**config.mk**
```make
export PLATFORM = asap7
export DESIGN_NAME = asa_wb_stage_flat
export DESIGN_NICKNAME = d
export VERILOG_FILES = /design/src/rtl/asa_wb_stage_if.sv /design/src/rtl/asa_wb_stage.sv /design/src/flat_wrapper.sv
export SDC_FILE = /design/constraint.sdc
export NUM_CORES = 1
export LEC_CHECK = 0
export ABC_CLOCK_PERIOD_IN_PS = 738
export BUFFER_PORTS_ARGS = -buffer_cell BUFx2_ASAP7_75t_R
export CORE_UTILIZATION = 57
export CORNER = TC
export CTS_CLUSTER_DIAMETER = 25
export DETAILED_ROUTE_END_ITERATION = 8
export GPL_ROUTABILITY_DRIVEN = 1
export MAX_ROUTING_LAYER = M5
export PLACE_DENSITY_LB_ADDON = 0.1
export REMOVE_ABC_BUFFERS = 1
export SYNTH_ARGS = -nofsm -noshare
export SYNTH_HDL_FRONTEND = slang
export SYNTH_SLANG_ARGS = --single-unit
```
**constraint.sdc**
```tcl
# times in ps, capacitances in fF
create_clock -name clk -period 738 [get_ports clk]
set_input_delay 36.9 -clock clk [delete_from_list [all_inputs] [get_ports clk]]
set_output_delay 36.9 -clock clk [all_outputs]
set_load 2 [all_outputs]
```
**src/rtl/asa_wb_stage_if.sv**
```systemverilog
// EX/LSU-to-WB handshake bundle plus the registered register-file write port.
// Latency: none, wires only.
// Backpressure: wb_ready_o is driven by the slave and ex_valid_i is held by the master until accepted.
interface asa_wb_stage_if #(
    parameter int XLEN       = 32,
    parameter int REG_ADDR_W = 5
);
    logic                  ex_valid_i;
    logic                  wb_ready_o;
    logic [XLEN-1:0]       ex_result_i;
    logic                  regfile_wr_en_i;
    logic [REG_ADDR_W-1:0] regfile_wr_addr_i;
    logic                  is_load_i;
    logic [2:0]            load_type_i;
    logic                  lsu_rvalid_i;
    logic [XLEN-1:0]       lsu_rdata_i;
    logic                  rf_we_o;
    logic [REG_ADDR_W-1:0] rf_waddr_o;
    logic [XLEN-1:0]       rf_wdata_o;
    logic                  wb_busy_o;

    modport slave (
        input  ex_valid_i, ex_result_i, regfile_wr_en_i, regfile_wr_addr_i,
               is_load_i, load_type_i, lsu_rvalid_i, lsu_rdata_i,
        output wb_ready_o, rf_we_o, rf_waddr_o, rf_wdata_o, wb_busy_o
    );

    modport master (
        output ex_valid_i, ex_result_i, regfile_wr_en_i, regfile_wr_addr_i,
               is_load_i, load_type_i, lsu_rvalid_i, lsu_rdata_i,
        input  wb_ready_o, rf_we_o, rf_waddr_o, rf_wdata_o, wb_busy_o
    );
endinterface

```
**src/rtl/asa_wb_stage.sv**
```systemverilog
// Write-back stage: retires ALU results and aligned/extended load data onto one registered RF write port.
// Latency: 1 cycle for ALU ops; loads write 1 cycle after lsu_rvalid_i.
// Backpressure: wb_ready_o drops while a load waits for LSU data; EX must hold its instruction.
module asa_wb_stage #(
    parameter int XLEN       = 32,
    parameter int REG_ADDR_W = 5
) (
    input  logic              clk,
    input  logic              rst_n,
    asa_wb_stage_if.slave     bus
);

    typedef enum logic {
        IDLE     = 1'b0,
        WAIT_LSU = 1'b1
    } state_t;

    state_t                state_q, state_d;
    logic [REG_ADDR_W-1:0] ld_rd_q, ld_rd_d;
    logic                  ld_we_q, ld_we_d;
    logic [2:0]            ld_type_q, ld_type_d;
    logic [1:0]            ld_off_q, ld_off_d;
    logic                  rf_we_q, rf_we_d;
    logic [REG_ADDR_W-1:0] rf_waddr_q, rf_waddr_d;
    logic [XLEN-1:0]       rf_wdata_q, rf_wdata_d;

    logic                  accept;
    logic [7:0]            byte_sel;
    logic [15:0]           half_sel;
    logic [XLEN-1:0]       load_data;

    assign bus.wb_ready_o = (state_q == IDLE);
    assign bus.wb_busy_o  = (state_q == WAIT_LSU);
    assign bus.rf_we_o    = rf_we_q;
    assign bus.rf_waddr_o = rf_waddr_q;
    assign bus.rf_wdata_o = rf_wdata_q;

    assign accept = bus.ex_valid_i && bus.wb_ready_o;

    // Halfword select ignores addr[0]: misaligned halfwords never reach this stage.
    assign byte_sel = bus.lsu_rdata_i[{ld_off_q, 3'b000} +: 8];
    assign half_sel = bus.lsu_rdata_i[{ld_off_q[1], 4'b0000} +: 16];

    always_comb begin
        load_data = bus.lsu_rdata_i;
        case (ld_type_q)
            3'b000:  load_data = {{(XLEN-8){byte_sel[7]}}, byte_sel};
            3'b001:  load_data = {{(XLEN-16){half_sel[15]}}, half_sel};
            3'b100:  load_data = {{(XLEN-8){1'b0}}, byte_sel};
            3'b101:  load_data = {{(XLEN-16){1'b0}}, half_sel};
            default: load_data = bus.lsu_rdata_i;
        endcase
    end

    always_comb begin
        state_d    = state_q;
        ld_rd_d    = ld_rd_q;
        ld_we_d    = ld_we_q;
        ld_type_d  = ld_type_q;
        ld_off_d   = ld_off_q;
        rf_we_d    = 1'b0;
        rf_waddr_d = rf_waddr_q;
        rf_wdata_d = rf_wdata_q;

        case (state_q)
            IDLE: begin
                if (accept) begin
                    if (bus.is_load_i) begin
                        ld_rd_d   = bus.regfile_wr_addr_i;
                        ld_we_d   = bus.regfile_wr_en_i && (bus.regfile_wr_addr_i != '0);
                        ld_type_d = bus.load_type_i;
                        ld_off_d  = bus.ex_result_i[1:0];
                        state_d   = WAIT_LSU;
                    end else if (bus.regfile_wr_en_i && (bus.regfile_wr_addr_i != '0)) begin
                        rf_we_d    = 1'b1;
                        rf_waddr_d = bus.regfile_wr_addr_i;
                        rf_wdata_d = bus.ex_result_i;
                    end
                end
            end
            WAIT_LSU: begin
                // New EX requests are deliberately not looked at here, even alongside rvalid.
                if (bus.lsu_rvalid_i) begin
                    state_d = IDLE;
                    if (ld_we_q) begin
                        rf_we_d    = 1'b1;
                        rf_waddr_d = ld_rd_q;
                        rf_wdata_d = load_data;
                    end
                end
            end
            default: state_d = IDLE;
        endcase
    end

    always_ff @(posedge clk or negedge rst_n) begin
        if (!rst_n) begin
            state_q    <= IDLE;
            ld_rd_q    <= '0;
            ld_we_q    <= 1'b0;
            ld_type_q  <= '0;
            ld_off_q   <= '0;
            rf_we_q    <= 1'b0;
            rf_waddr_q <= '0;
            rf_wdata_q <= '0;
        end else begin
            state_q    <= state_d;
            ld_rd_q    <= ld_rd_d;
            ld_we_q    <= ld_we_d;
            ld_type_q  <= ld_type_d;
            ld_off_q   <= ld_off_d;
            rf_we_q    <= rf_we_d;
            rf_waddr_q <= rf_waddr_d;
            rf_wdata_q <= rf_wdata_d;
        end
    end

endmodule

```
**src/flat_wrapper.sv**
```systemverilog
// flat-port wrapper written by rule: the top's interface ports become plain ports
module asa_wb_stage_flat 
#(
    parameter int XLEN       = 32,
    parameter int REG_ADDR_W = 5
)
  (clk, rst_n, bus_ex_valid_i, bus_ex_result_i, bus_regfile_wr_en_i, bus_regfile_wr_addr_i, bus_is_load_i, bus_load_type_i, bus_lsu_rvalid_i, bus_lsu_rdata_i, bus_wb_ready_o, bus_rf_we_o, bus_rf_waddr_o, bus_rf_wdata_o, bus_wb_busy_o);
  asa_wb_stage_if #(.XLEN(XLEN), .REG_ADDR_W(REG_ADDR_W)) bus_i ();
  input  logic clk;
  input  logic rst_n;
  input wire logic [$bits(bus_i.ex_valid_i)-1:0] bus_ex_valid_i;
  input wire logic [$bits(bus_i.ex_result_i)-1:0] bus_ex_result_i;
  input wire logic [$bits(bus_i.regfile_wr_en_i)-1:0] bus_regfile_wr_en_i;
  input wire logic [$bits(bus_i.regfile_wr_addr_i)-1:0] bus_regfile_wr_addr_i;
  input wire logic [$bits(bus_i.is_load_i)-1:0] bus_is_load_i;
  input wire logic [$bits(bus_i.load_type_i)-1:0] bus_load_type_i;
  input wire logic [$bits(bus_i.lsu_rvalid_i)-1:0] bus_lsu_rvalid_i;
  input wire logic [$bits(bus_i.lsu_rdata_i)-1:0] bus_lsu_rdata_i;
  output wire logic [$bits(bus_i.wb_ready_o)-1:0] bus_wb_ready_o;
  output wire logic [$bits(bus_i.rf_we_o)-1:0] bus_rf_we_o;
  output wire logic [$bits(bus_i.rf_waddr_o)-1:0] bus_rf_waddr_o;
  output wire logic [$bits(bus_i.rf_wdata_o)-1:0] bus_rf_wdata_o;
  output wire logic [$bits(bus_i.wb_busy_o)-1:0] bus_wb_busy_o;
  assign bus_i.ex_valid_i = bus_ex_valid_i;
  assign bus_i.ex_result_i = bus_ex_result_i;
  assign bus_i.regfile_wr_en_i = bus_regfile_wr_en_i;
  assign bus_i.regfile_wr_addr_i = bus_regfile_wr_addr_i;
  assign bus_i.is_load_i = bus_is_load_i;
  assign bus_i.load_type_i = bus_load_type_i;
  assign bus_i.lsu_rvalid_i = bus_lsu_rvalid_i;
  assign bus_i.lsu_rdata_i = bus_lsu_rdata_i;
  assign bus_wb_ready_o = bus_i.wb_ready_o;
  assign bus_rf_we_o = bus_i.rf_we_o;
  assign bus_rf_waddr_o = bus_i.rf_waddr_o;
  assign bus_rf_wdata_o = bus_i.rf_wdata_o;
  assign bus_wb_busy_o = bus_i.wb_busy_o;
  asa_wb_stage #(.XLEN(XLEN), .REG_ADDR_W(REG_ADDR_W)) u_core (.clk(clk), .rst_n(rst_n), .bus(bus_i));
endmodule
```
* Word-level counts from Yosys, hierarchy flattened
Cells that the tools add are included.
** Operators by class
- Bitwise logic cells :: 1
- Reductions and logical operators :: 6
- Shift-type cells :: 2
- Mux-type cells :: 23
- Eq/ne operators :: 8
** Operators with widths (number)
- $mux 32 :: 5
- $pmux 32 s4 :: 1
- $pmux 32 s2 :: 1
- $shiftx 32x6->16 :: 1
- $shiftx 32x6->8 :: 1
- $mux 5 :: 5
- $ne 2x2->1 const B :: 5
- $pmux 5 s2 :: 1
- $mux 1 :: 8
- $eq 3x3->1 const B :: 2
- $reduce_and 5->1 :: 1
- $reduce_bool 5->1 :: 1
- $pmux 1 s2 :: 2
- $eq 3x1->1 const B :: 1
- $logic_not 3->1 :: 1
- $reduce_and 3->1 :: 1
- $logic_and 1x1->1 :: 2
- $not 1->1 :: 1
** Storage, ports and cells
- Output and inout bits :: 40
- Bits of input ports :: 78
- Bits in registers :: 50

* Logic depth before layout (Yosys ltp)
Gate-level depths: netlist of run 1.
- Depth after elaboration :: 6
- Gate-level depth with buffers :: 7
- Gate-level depth less buffers :: 6

* Worst setup path before layout of run 1
OpenSTA, ideal clock, no wires.
- Path type :: reg-to-reg
- Start :: register u_core.state_q (netlist: u_core.bus.wb_busy_o)
- End :: register u_core.rf_wdata_q[17] (netlist: u_core.bus.rf_wdata_o[17])
- Library setup time :: 28.6 ps
- Cell stages (with the launch flop) :: 8
- Buffers on the path :: 1
- Data arrival time :: 257.8 ps
- Setup slack :: 451.7 ps
- Path through :: DFFASRHQNx1 -> INVx1 -> AND3x1 -> AOI21x1 -> INVx2 -> BUFx2 -> OAI21x1 -> OAI22x1
** Between the ends
- Longest elaborated chain between the ends :: 4
- Elaborated cells on any way between the ends :: 9
** Ends and longest elaborated chain
- start, declared :: line asa_wb_stage.sv:18 : state_t state_q, state_d;
- start signal, assigned :: line asa_wb_stage.sv:107 : state_q <= state_d;
- $not 1->1 (no line)
- $logic_and 1x1->1 :: line asa_wb_stage.sv:38 : assign accept = bus.ex_valid_i && bus.wb_ready_o;
- $ne 2x2->1 (no line)
- $reduce_and 5->1 (no line)
- end signal, assigned :: line asa_wb_stage.sv:114 : rf_wdata_q <= rf_wdata_d;
- end, declared :: line asa_wb_stage.sv:25 : logic [XLEN-1:0] rf_wdata_q, rf_wdata_d;
Parallel ways exist; a longest one is shown, timed or not.
A chain may end at the register's enable or synchronous reset.

* Worst setup path after layout of run 1
- Start :: register u_core.state_q (netlist: u_core.bus.wb_busy_o)
- End :: register u_core.rf_wdata_q[12] (netlist: u_core.bus.rf_wdata_o[12])
The elaborated chain is that of the path after synthesis.

==> results of run 1 <==
area by class of cell:
cell class	count	share of cell area (%)
clock buffers	7	1.22
clock inverters	1	0.143
inverters	49	3.60
multi-input cells	221	39.1
flip-flops and latches	50	31.0
well taps	66	3.15
tie cells	50	3.58
repair buffers	151	18.2
stage by stage:
stage	total power, mW	util [%]	instances	setup WS, ps	setup TNS (ps)
finish	0.324	76.1	595	297	0
global route	0.336	76.1	595	286	0
CTS	0.325	76.1	595	308	0
detailed placement	0.280	72.2	556	317	0
global placement	0.278	72.2	556	322	0
floorplan	0.232	-	370	-6.44	-32.2
where the power goes:
| group | switching, mW | leakage, nW | total, mW | internal, mW |
|---|---|---|---|---|
| clock network | 0.0256 | 0.989 | 0.0434 | 0.0178 |
| logic | 0.0782 | 30.6 | 0.150 | 0.0713 |
| registers | 0.0227 | 8.60 | 0.131 | 0.109 |
final timing paths:
check	startpoint	end	slack (ps)
worst min-delay path	bus_regfile_wr_en_i	u_core.ld_we_q$_DFFE_PN0P_	6
worst max-delay path	u_core.bus.wb_busy_o$_DFF_PN0_	u_core.bus.rf_wdata_o[12]$_DFFE_PN0P_	297
worst min register to register	u_core.bus.rf_wdata_o[20]$_DFFE_PN0P_	u_core.bus.rf_wdata_o[20]$_DFFE_PN0P_	55
max in group asynchronous	rst_n	u_core.bus.rf_wdata_o[27]$_DFFE_PN0P_	674
worst max register to register	u_core.bus.wb_busy_o$_DFF_PN0_	u_core.bus.rf_wdata_o[12]$_DFFE_PN0P_	297
min in group asynchronous	rst_n	u_core.ld_rd_q[2]$_DFFE_PN0P_	15
logic make-up after synthesis:
| kind of cell | after synthesis | synth area share (%) |
|---|---|---|
| AND/OR/NAND/NOR | 82 | 16.0 |
| AO/OA/AOI/OAI | 139 | 34.7 |
| buffers and inverters | 75 | 9.00 |
| other | 1 | 0.0928 |
| flip-flops | 50 | 40.2 |
layout by cell type (no fill, tap or decap), types with 23 or more instances in the layout:
cell / Yosys / final
AND2x2: 24 / 24
NAND2x1: 23 / 23
OAI21x1: 25 / 25
DFFASRHQNx1: 50 / 50
INVx1: 46 / 45
AO21x1: 29 / 29
BUFx2: 21 / 153
OAI22x1: 24 / 24
TIEHIx1: 1 / 50
what timing repair did:
action                    CTS  global route
gates resized for setup     0             0
setup buffers               0             0
hold buffers               31             0
hold endpoints to repair   30             0
metal layers:
metal	up-vias	part of all wire, %	track usage, %
M6	0	0	-
M2	2158	33	25.0
M3	353	49	22.1
M7	-	0	-
M5	0	5.6	3.82
M4	76	13	2.86
M1	1537	-	-
tightest hold or removal path: stages:
cell,delay (ps)
BUFx2,17
AND3x1,15
AO21x1,17
sequential cells by signal, indices dropped and copies added, names as in the netlist:
name	flops
u_core.bus.wb_busy_o	1
u_core.bus.rf_waddr_o	5
u_core.ld_off_q	2
u_core.ld_we_q	1
u_core.bus.rf_we_o	1
u_core.ld_type_q	3
u_core.bus.rf_wdata_o	32
u_core.ld_rd_q	5
==> metrics.yaml, run 1 <==
run_status:
  outcome: "completed"
global_routing:
  grt_pass1_wl_mm: 1.78
  grt_pass1_vias: 3800
  grt_max_degree: 51
  overflow: 0
  grt_use_total_pct: 14.3
logic_synthesis:
  synth-seq-cells: 50
  async_flop_share_pct: 100
  yosys-top-cells-area: "DFFASRHQNx1 (40%), OAI22x1 (7.4%), OAI21x1 (6.2%)"
  ys_seq_area_share_pct: 40.2
  yosys_warnings: 1
  synth_commonest_cells: "DFFASRHQNx1 (50), INVx1 (46), AO21x1 (29)"
  synth_ff_type: "DFFASRHQNx1"
  syn-cell-area_um2: 47.2
  synth_most_common_cell: "DFFASRHQNx1"
  yosysTopAreaCellShare_pct: 40.2
  synth_top_area_cell: "DFFASRHQNx1"
  postSynthCellCount: 347
  yosysUniqueCellTypes: 27
  syn_avg_cell_area_um2: 0.136
finish:
  area_delta_synth_final_pct: 29.6
  postLayoutCellArea_um2: 61.1
  post_route_cells_drive_above_1_share_pct: 40.1
  nets: 606
  n_antenna_cell: 0
  multi_input_area_um2: 23.9
  fill_cells: 451
  ff_latch_area_um2: 19.0
sta:
  maxSlewViolCount: 0
  layout_min_cycle_time_ps: 441
  hold_viol: 0
  slew-limit-headroom_pct: 30.4
  whs_ps: 6.00
  skew_ps: 5.00
  setup_viol_count_final: 0
  fmax_ghz: 2.27
  rsz0062_at_grt: "no"
  post-route-period-util_pct: 59.7
  worst-slew-pin-transition_ps: 223
min_path:
  holdPathStages: 3
  hold_class: "input pin to flip-flop"
route:
  route.m4.wl_um: 138
  vias_per_cell: 6.93
  m2_length_um: 360
  drt_iter0_drc: 108
  dr.pass1.iters: 4
  antenna_left: 0
  routed_wirelength_mm: 1.09
  drc: 0
  wl_m3_um: 531
  routedWlPerCell_um: 1.83
  num_vias: 4124
critical_path:
  arrival_ps: 478
  cp_num_cells: 6
  crit_type: "flip-flop to flip-flop"
  slowest_stage: "DFFASRHQNx1"
  worstPathCellList: "AND4x1 -> AOI21x1 -> INVx2 -> BUFx6f -> OAI21x1 -> OAI22x1"
  path_buf_inv: 2
  start_kind: "flip-flop"
  setup.worst_path.end_class: "flip-flop"
  cp_max_fo: 35
  required_ps: 775
  critPathMaxStageDelay_ps: 108
  cp_top_family: "buffers and inverters"
  rr_worst_depth: 6
die:
  die_w_um: 11.1
  die_h_um: 11.1
  start_util_pct: 58.7
  rows: 33
  dieArea_um2: 123
  coreArea_um2: 80.4
  boundaryPins: 118
clocking:
  clockRootBuffer: "BUFx2"
  cts_buffer_depth: 2
  h-tree-depth: 2
  cts_tree: "done"
  cts_sinks: 50
  cts_buffers: 5
  clkLatencyLatePin_ps: 56
  clkTransAtPathRegs_ps: 44
place:
  dp.final_hpwl_um: 821
  place_congestion: 0.628
  io_buffers: 117
  placed_cell_area_um2: 58.0
power_and_ir_drop:
  max-vdd-ir-drop_uv: 1690
  p_per_area_nw_per_um2: 5310
  leakage_nw: 40.2
job:
  drv_cap: 0
(Power assumes the default switching activity.)
==> inputs of run 2 (changes only) <==
Settings changed: ABC_CLOCK_PERIOD_IN_PS 738 to 440, CORE_UTILIZATION 57 to 53.
Clock period 738 ps to 440 ps, I/O delays scaled along.
==> metrics.yaml, run 2 (synthesized netlist as in run 1, its figures left out) <==
route:
  drt_iter0_drc: 133  # +23%
  vias_per_cell: 6.77  # -2.4%
  antenna_left: 0  # unchanged
  routedWlPerCell_um: 1.90  # +3.4%
  drc: 0  # unchanged
  wl_m3_um: 612  # +15%
  num_vias: 4391  # +6.5%
  m2_length_um: 427  # +19%
  routed_wirelength_mm: 1.23  # +13%
  dr.pass1.iters: 4  # unchanged
  route.m4.wl_um: 132  # -4.3%
global_routing:
  overflow: 0  # unchanged
  grt_use_total_pct: 14.8  # +0.43 points
  grt_util_m4_pct: 2.65  # -0.21 points
  grt-busiest-layer: "M2"
  grt_max_degree: 51  # unchanged
  grt_pass1_vias: 4125  # +8.6%
  grtUsagem3_pct: 22.8  # +0.73 points
  use_m2_pct: 26.3  # +1.3 points
  grt_pass1_wl_mm: 1.99  # +11%
die:
  dieArea_um2: 131  # +6.2%
  start_util_pct: 54.7  # -4.0 points
  boundaryPins: 118  # unchanged
  rows: 34  # +3.0%
  die_h_um: 11.4  # +3.0%
  coreArea_um2: 86.3  # +7.3%
  die_w_um: 11.4  # +3.0%
critical_path:
  crit_type: "flip-flop to flip-flop"
  cp_max_fo: 24  # -31%
  start_kind: "flip-flop"
  critPathMaxStageDelay_ps: 113  # +4 ps
  slowest_stage: "DFFASRHQNx1"
  setup.worst_path.end_class: "flip-flop"
  worstPathCellList: "INVx2 -> AND4x1 -> AOI22x1 -> OA211x2 -> OAI22x1"
  arrival_ps: 425  # -54 ps
  reg2reg_slack_ps: 53  # -245 ps
  required_ps: 477  # -298 ps
clocking:
  h-tree-depth: 2  # unchanged
  clkLatencyLatePin_ps: 57  # about the same
  cts_buffer_depth: 2  # unchanged
  clockRootBuffer: "BUFx2"
  cts_tree: "done"
  clkTransAtPathRegs_ps: 44  # about the same
  cts_buffers: 5  # unchanged
  post-cts-setup-buffers: 0  # unchanged
  cts_sinks: 50  # unchanged
finish:
  post_route_cells_drive_above_1_share_pct: 45.4  # +5.4 points
  largest_reg_flops: 32  # unchanged
  nets: 659  # +8.7%
  n_antenna_cell: 0  # unchanged
  postLayoutCellArea_um2: 65.3  # +6.9%
  area_delta_synth_final_pct: 38.6
  final_cells: 649  # +9.1%
  layout_commonest_cell: "BUFx2"
  layout_common_cells: "BUFx2 (203), DFFASRHQNx1 (50), TIEHIx1 (50)"
sta:
  hold_viol: 0  # unchanged
  fin_tns_setup_ps: 0  # unchanged
  fmax_ghz: 2.58  # +14%
  layout_min_cycle_time_ps: 387  # -53.4 ps
  setup_slack_ps: 52.6  # -245 ps
  skew_ps: 5.69  # +0.690 ps
  rsz0062_at_grt: "no"
  worst-slew-pin-transition_ps: 235  # +12.5 ps
  setup_viol_count_final: 0  # unchanged
  maxSlewViolCount: 0  # unchanged
  post-route-period-util_pct: 88.1  # +28 points
  slew-limit-headroom_pct: 26.5  # -3.9 points
  whs_ps: 2.24  # -3.76 ps
power_and_ir_drop:
  leakage_nw: 44.8  # +11%
  max-vdd-ir-drop_uv: 2480  # +46%
  p_per_area_nw_per_um2: 8530  # +61%
run_status:
  outcome: "completed"
place:
  io_buffers: 117  # unchanged
  dp.cells: 561  # +0.90%
  dpl_worst_slack_ps: 67.2  # -250 ps
  place_congestion: 0.606  # -3.5%
  placed_cell_area_um2: 58.7  # +1.1%
  dp.final_hpwl_um: 831  # +1.2%
job:
  drv_cap: 0  # unchanged
min_path:
  hold_class: "input pin to flip-flop"
run 2: cell count changes in the layout (fill, tap and decap cells not counted), sizes merged:
cell,before,now
INV,50,49
BUF,158,211
run 2: metal layers:
layer / up-vias / part of all wire [%]
M1: 1642 / -
M2: 2301 / 35
M3: 380 / 50
M4: 68 / 11
M5: 0 / 4.7
M6: 0 / 0
M7: - / 0
run 2: what timing repair did:
item / in CTS / in global routing
resized for setup: 0 / 0
endpoints found under the hold margin: 49 / 3
hold buffers: 78 / 3
run 2: through the flow:
step                      total power, mW  utilization, %
after floorplan                     0.390               -
after global placement              0.470            68.0
after detailed placement            0.473            68.0
after CTS                           0.556            75.5
after global routing                0.576            75.7
final                               0.557            75.7
run 2: critical path: cells and delay by family (launching register included):
family	cells	cell delay (ps)
compound gates	3	146
buf+inv	1	56
flops	1	113
simple gates	1	44
run 2: cell type report:
| class | instances | area [um^2] |
|---|---|---|
| inverter | 49 | 2.22 |
| tie | 50 | 2.19 |
| tap | 68 | 1.98 |
| multi-input combinational | 221 | 23.9 |
| fill | 472 | 20.9 |
| timing repair buffer | 204 | 15.3 |
| clock buffer | 7 | 0.773 |
| sequential | 50 | 19.0 |
run 2: report_power, final:
| part | switching (mW) | internal (mW) | total (mW) |
|---|---|---|---|
| clock | 0.0421 | 0.0307 | 0.0728 |
| combinational | 0.137 | 0.128 | 0.265 |
| sequential | 0.0373 | 0.182 | 0.220 |
run 2: final timing paths:
path                                                             from                               endpoint  depth (start not counted)
worst min register to register  u_core.bus.rf_wdata_o[31]$_DFFE_PN0P_  u_core.bus.rf_wdata_o[31]$_DFFE_PN0P_                          1
worst max register to register         u_core.ld_off_q[1]$_DFFE_PN0P_   u_core.bus.rf_wdata_o[9]$_DFFE_PN0P_                          5
max in group asynchronous                                       rst_n           u_core.bus.rf_we_o$_DFF_PN0_                          1
worst max-delay path                   u_core.ld_off_q[1]$_DFFE_PN0P_   u_core.bus.rf_wdata_o[9]$_DFFE_PN0P_                          5
worst min-delay path                              bus_lsu_rdata_i[12]  u_core.bus.rf_wdata_o[12]$_DFFE_PN0P_                          4
min in group asynchronous                                       rst_n   u_core.bus.rf_waddr_o[2]$_DFFE_PN0P_                          1
==> inputs of run 3 (changes only) <==
Settings changed: ABC_CLOCK_PERIOD_IN_PS 440 to 460, CORE_UTILIZATION 53 to 57, RECOVER_POWER from default to 50.
Clock period 440 ps to 460 ps, I/O delays scaled along.
==> metrics.yaml, run 3 (synthesized netlist as in run 1, its figures left out) <==
run_status:
  outcome: "completed"
finish:
  post_route_cells_drive_above_1_share_pct: 45.3  # -0.094 points
  nets: 658  # -0.15%
  fill_cells: 413  # -13%
  multi_input_area_um2: 23.9  # unchanged
  utilization_pct: 80.8  # +5.1 points
  area_delta_synth_final_pct: 37.7
  layout_commonest_cell: "BUFx2"
  largest_reg_flops: 32  # unchanged
  n_antenna_cell: 0  # unchanged
  ff_latch_area_um2: 19.0  # unchanged
  layout_common_cells: "BUFx2 (200), DFFASRHQNx1 (50), TIEHIx1 (50)"
route:
  drc: 0  # unchanged
  num_vias: 4305  # -2.0%
  routed_wirelength_mm: 1.16  # -5.4%
  drt_iter0_drc: 135  # +1.5%
  antenna_left: 0  # unchanged
  vias_per_cell: 6.66  # -1.5%
  routedWlPerCell_um: 1.80  # -5.0%
  dr.pass1.iters: 4  # unchanged
global_routing:
  grt_pass1_vias: 4151  # +0.63%
  grt_pass1_wl_mm: 1.90  # -4.3%
  grt_max_degree: 63  # +24%
  grt_use_total_pct: 15.4  # +0.59 points
  overflow: 0  # unchanged
critical_path:
  rr_worst_depth: 8  # +3
  crit_type: "flip-flop to flip-flop"
  slowest_stage: "OA211x2"
  cp_max_fo: 62  # +160%
  worstPathCellList: "BUFx3 -> AND4x1 -> AOI21x1 -> BUFx3 -> INVx2 -> BUFx6f -> OA211x2 -> AOI21x1"
  reg2reg_slack_ps: 36  # -17 ps
  r2r_start: "u_core.bus.wb_busy_o$_DFF_PN0_"
  critPathMaxStageDelay_ps: 90  # -23 ps
  setup.worst_path.end_class: "flip-flop"
  required_ps: 499  # +22 ps
  r2r_end: "u_core.bus.rf_waddr_o[4]$_DFFE_PN0P_"
  start_kind: "flip-flop"
  arrival_ps: 463  # +39 ps
power_and_ir_drop:
  internal_power_mw: 0.326  # -4.5%
  clkPwrFrac_pct: 13.0  # about the same
  comb_power_share_pct: 48.3  # +0.8 points
  p_seq_share_pct: 38.7  # -0.7 points
  p_switching_mw: 0.205  # -5.2%
  p_sw_share_pct: 38.6  # -0.18 points
  p_per_area_nw_per_um2: 8180  # -4.1%
  max-vdd-ir-drop_uv: 2240  # -9.7%
  leakage_nw: 44.0  # -1.7%
sta:
  fmax_ghz: 2.36  # -8.7%
  hold_viol: 0  # unchanged
  worst-slew-pin-transition_ps: 229  # -6.69 ps
  rsz0062_at_grt: "no"
  whs_ps: 2.26  # +0.0262 ps
  slew-limit-headroom_pct: 28.6  # +2.1 points
  setup_viol_count_final: 0  # unchanged
  skew_ps: 5.75  # +0.0620 ps
  post-route-period-util_pct: 92.2  # +4.2 points
  layout_min_cycle_time_ps: 424  # +36.8 ps
  maxSlewViolCount: 0  # unchanged
  fin_tns_setup_ps: 0  # unchanged
place:
  dp.final_hpwl_um: 808  # -2.7%
  place_congestion: 0.617  # +1.9%
  io_buffers: 117  # unchanged
clocking:
  clkLatencyLatePin_ps: 57  # about the same
  cts_sinks: 50  # unchanged
  cts_buffers: 5  # unchanged
  h-tree-depth: 2  # unchanged
  post-cts-setup-buffers: 0  # unchanged
  postCtsHoldBufs: 76  # -2.6%
  clkTransAtPathRegs_ps: 44  # about the same
  cts_resized: 0  # unchanged
  cts_buffer_depth: 2  # unchanged
  clockRootBuffer: "BUFx2"
  cts_tree: "done"
die:
  coreArea_um2: 80.4  # -6.8%
  boundaryPins: 118  # unchanged
  die_h_um: 11.1  # -2.9%
  die_w_um: 11.1  # -2.9%
  dieArea_um2: 123  # -5.8%
  rows: 33  # -2.9%
  start_util_pct: 58.7  # +4.0 points
min_path:
  hold_class: "input pin to asynchronous set/reset pin"
job:
  drv_cap: 0  # unchanged
## run 3: cell types whose count changed in the layout (fill, tap and decap cells not counted), sizes merged
cell / change
BUF: -1
## run 3: area by class of cell
class	count	share of cell area, %
multi-input cells	221	36.8
inverters	49	3.39
well taps	66	2.96
clock buffers	7	1.19
flip-flops and latches	50	29.2
tie cells	50	3.37
repair buffers	203	23.1
## run 3: worst max path at each step
stage                                           endpoint  cells past startpoint  slack, ps                            from
finish              u_core.bus.rf_waddr_o[4]$_DFFE_PN0P_                      8         36  u_core.bus.wb_busy_o$_DFF_PN0_
global route        u_core.bus.rf_waddr_o[4]$_DFFE_PN0P_                      8         78  u_core.bus.wb_busy_o$_DFF_PN0_
CTS                 u_core.bus.rf_waddr_o[4]$_DFFE_PN0P_                      8        101  u_core.bus.wb_busy_o$_DFF_PN0_
detailed placement  u_core.bus.rf_waddr_o[3]$_DFFE_PN0P_                      8        101  u_core.bus.wb_busy_o$_DFF_PN0_
global placement    u_core.bus.rf_waddr_o[3]$_DFFE_PN0P_                      8        104  u_core.bus.wb_busy_o$_DFF_PN0_
floorplan           u_core.bus.rf_waddr_o[0]$_DFFE_PN0P_                      6       -284  u_core.bus.wb_busy_o$_DFF_PN0_
## run 3: through the flow
step / worst slack, ps / instances / total power [mW] / area, um^2
2_1_floorplan: -284 / 370 / 0.373 / 47.2
3_3_place_gp: 104 / 561 / 0.449 / 58.5
3_5_place_dp: 101 / 561 / 0.452 / 58.5
4_1_cts: 101 / 644 / 0.530 / 64.8
5_1_grt: 78.0 / 646 / 0.550 / 64.9
6_report: 35.7 / 646 / 0.531 / 64.9
## run 3: power groups by stage
stage / sequential, mW / clock (mW) / combinational [mW]
CTS: 0.205 / 0.0702 / 0.255
floorplan: 0.211 / 0 / 0.162
global route: 0.208 / 0.0734 / 0.268
detailed placement: 0.210 / 0 / 0.242
global placement: 0.209 / 0 / 0.240
finish: 0.205 / 0.0693 / 0.256
## run 3: worst max-delay path, delay by kind of cell, from the launching register on
family	cells	cell delay [ps]
simple gates	1	25
buf+inv	4	121
flops	1	77
compound gates	3	116
## run 3: routing by layer
layer | share of wire [%] | wire length (um) | GRT usage, %
M4 | 11 | 129 | 3.06
M6 | 0 | 0 | -
M2 | 34 | 390 | 25.5
M7 | 0 | 0 | -
M3 | 49 | 568 | 24.1
M5 | 6.5 | 76 | 4.85
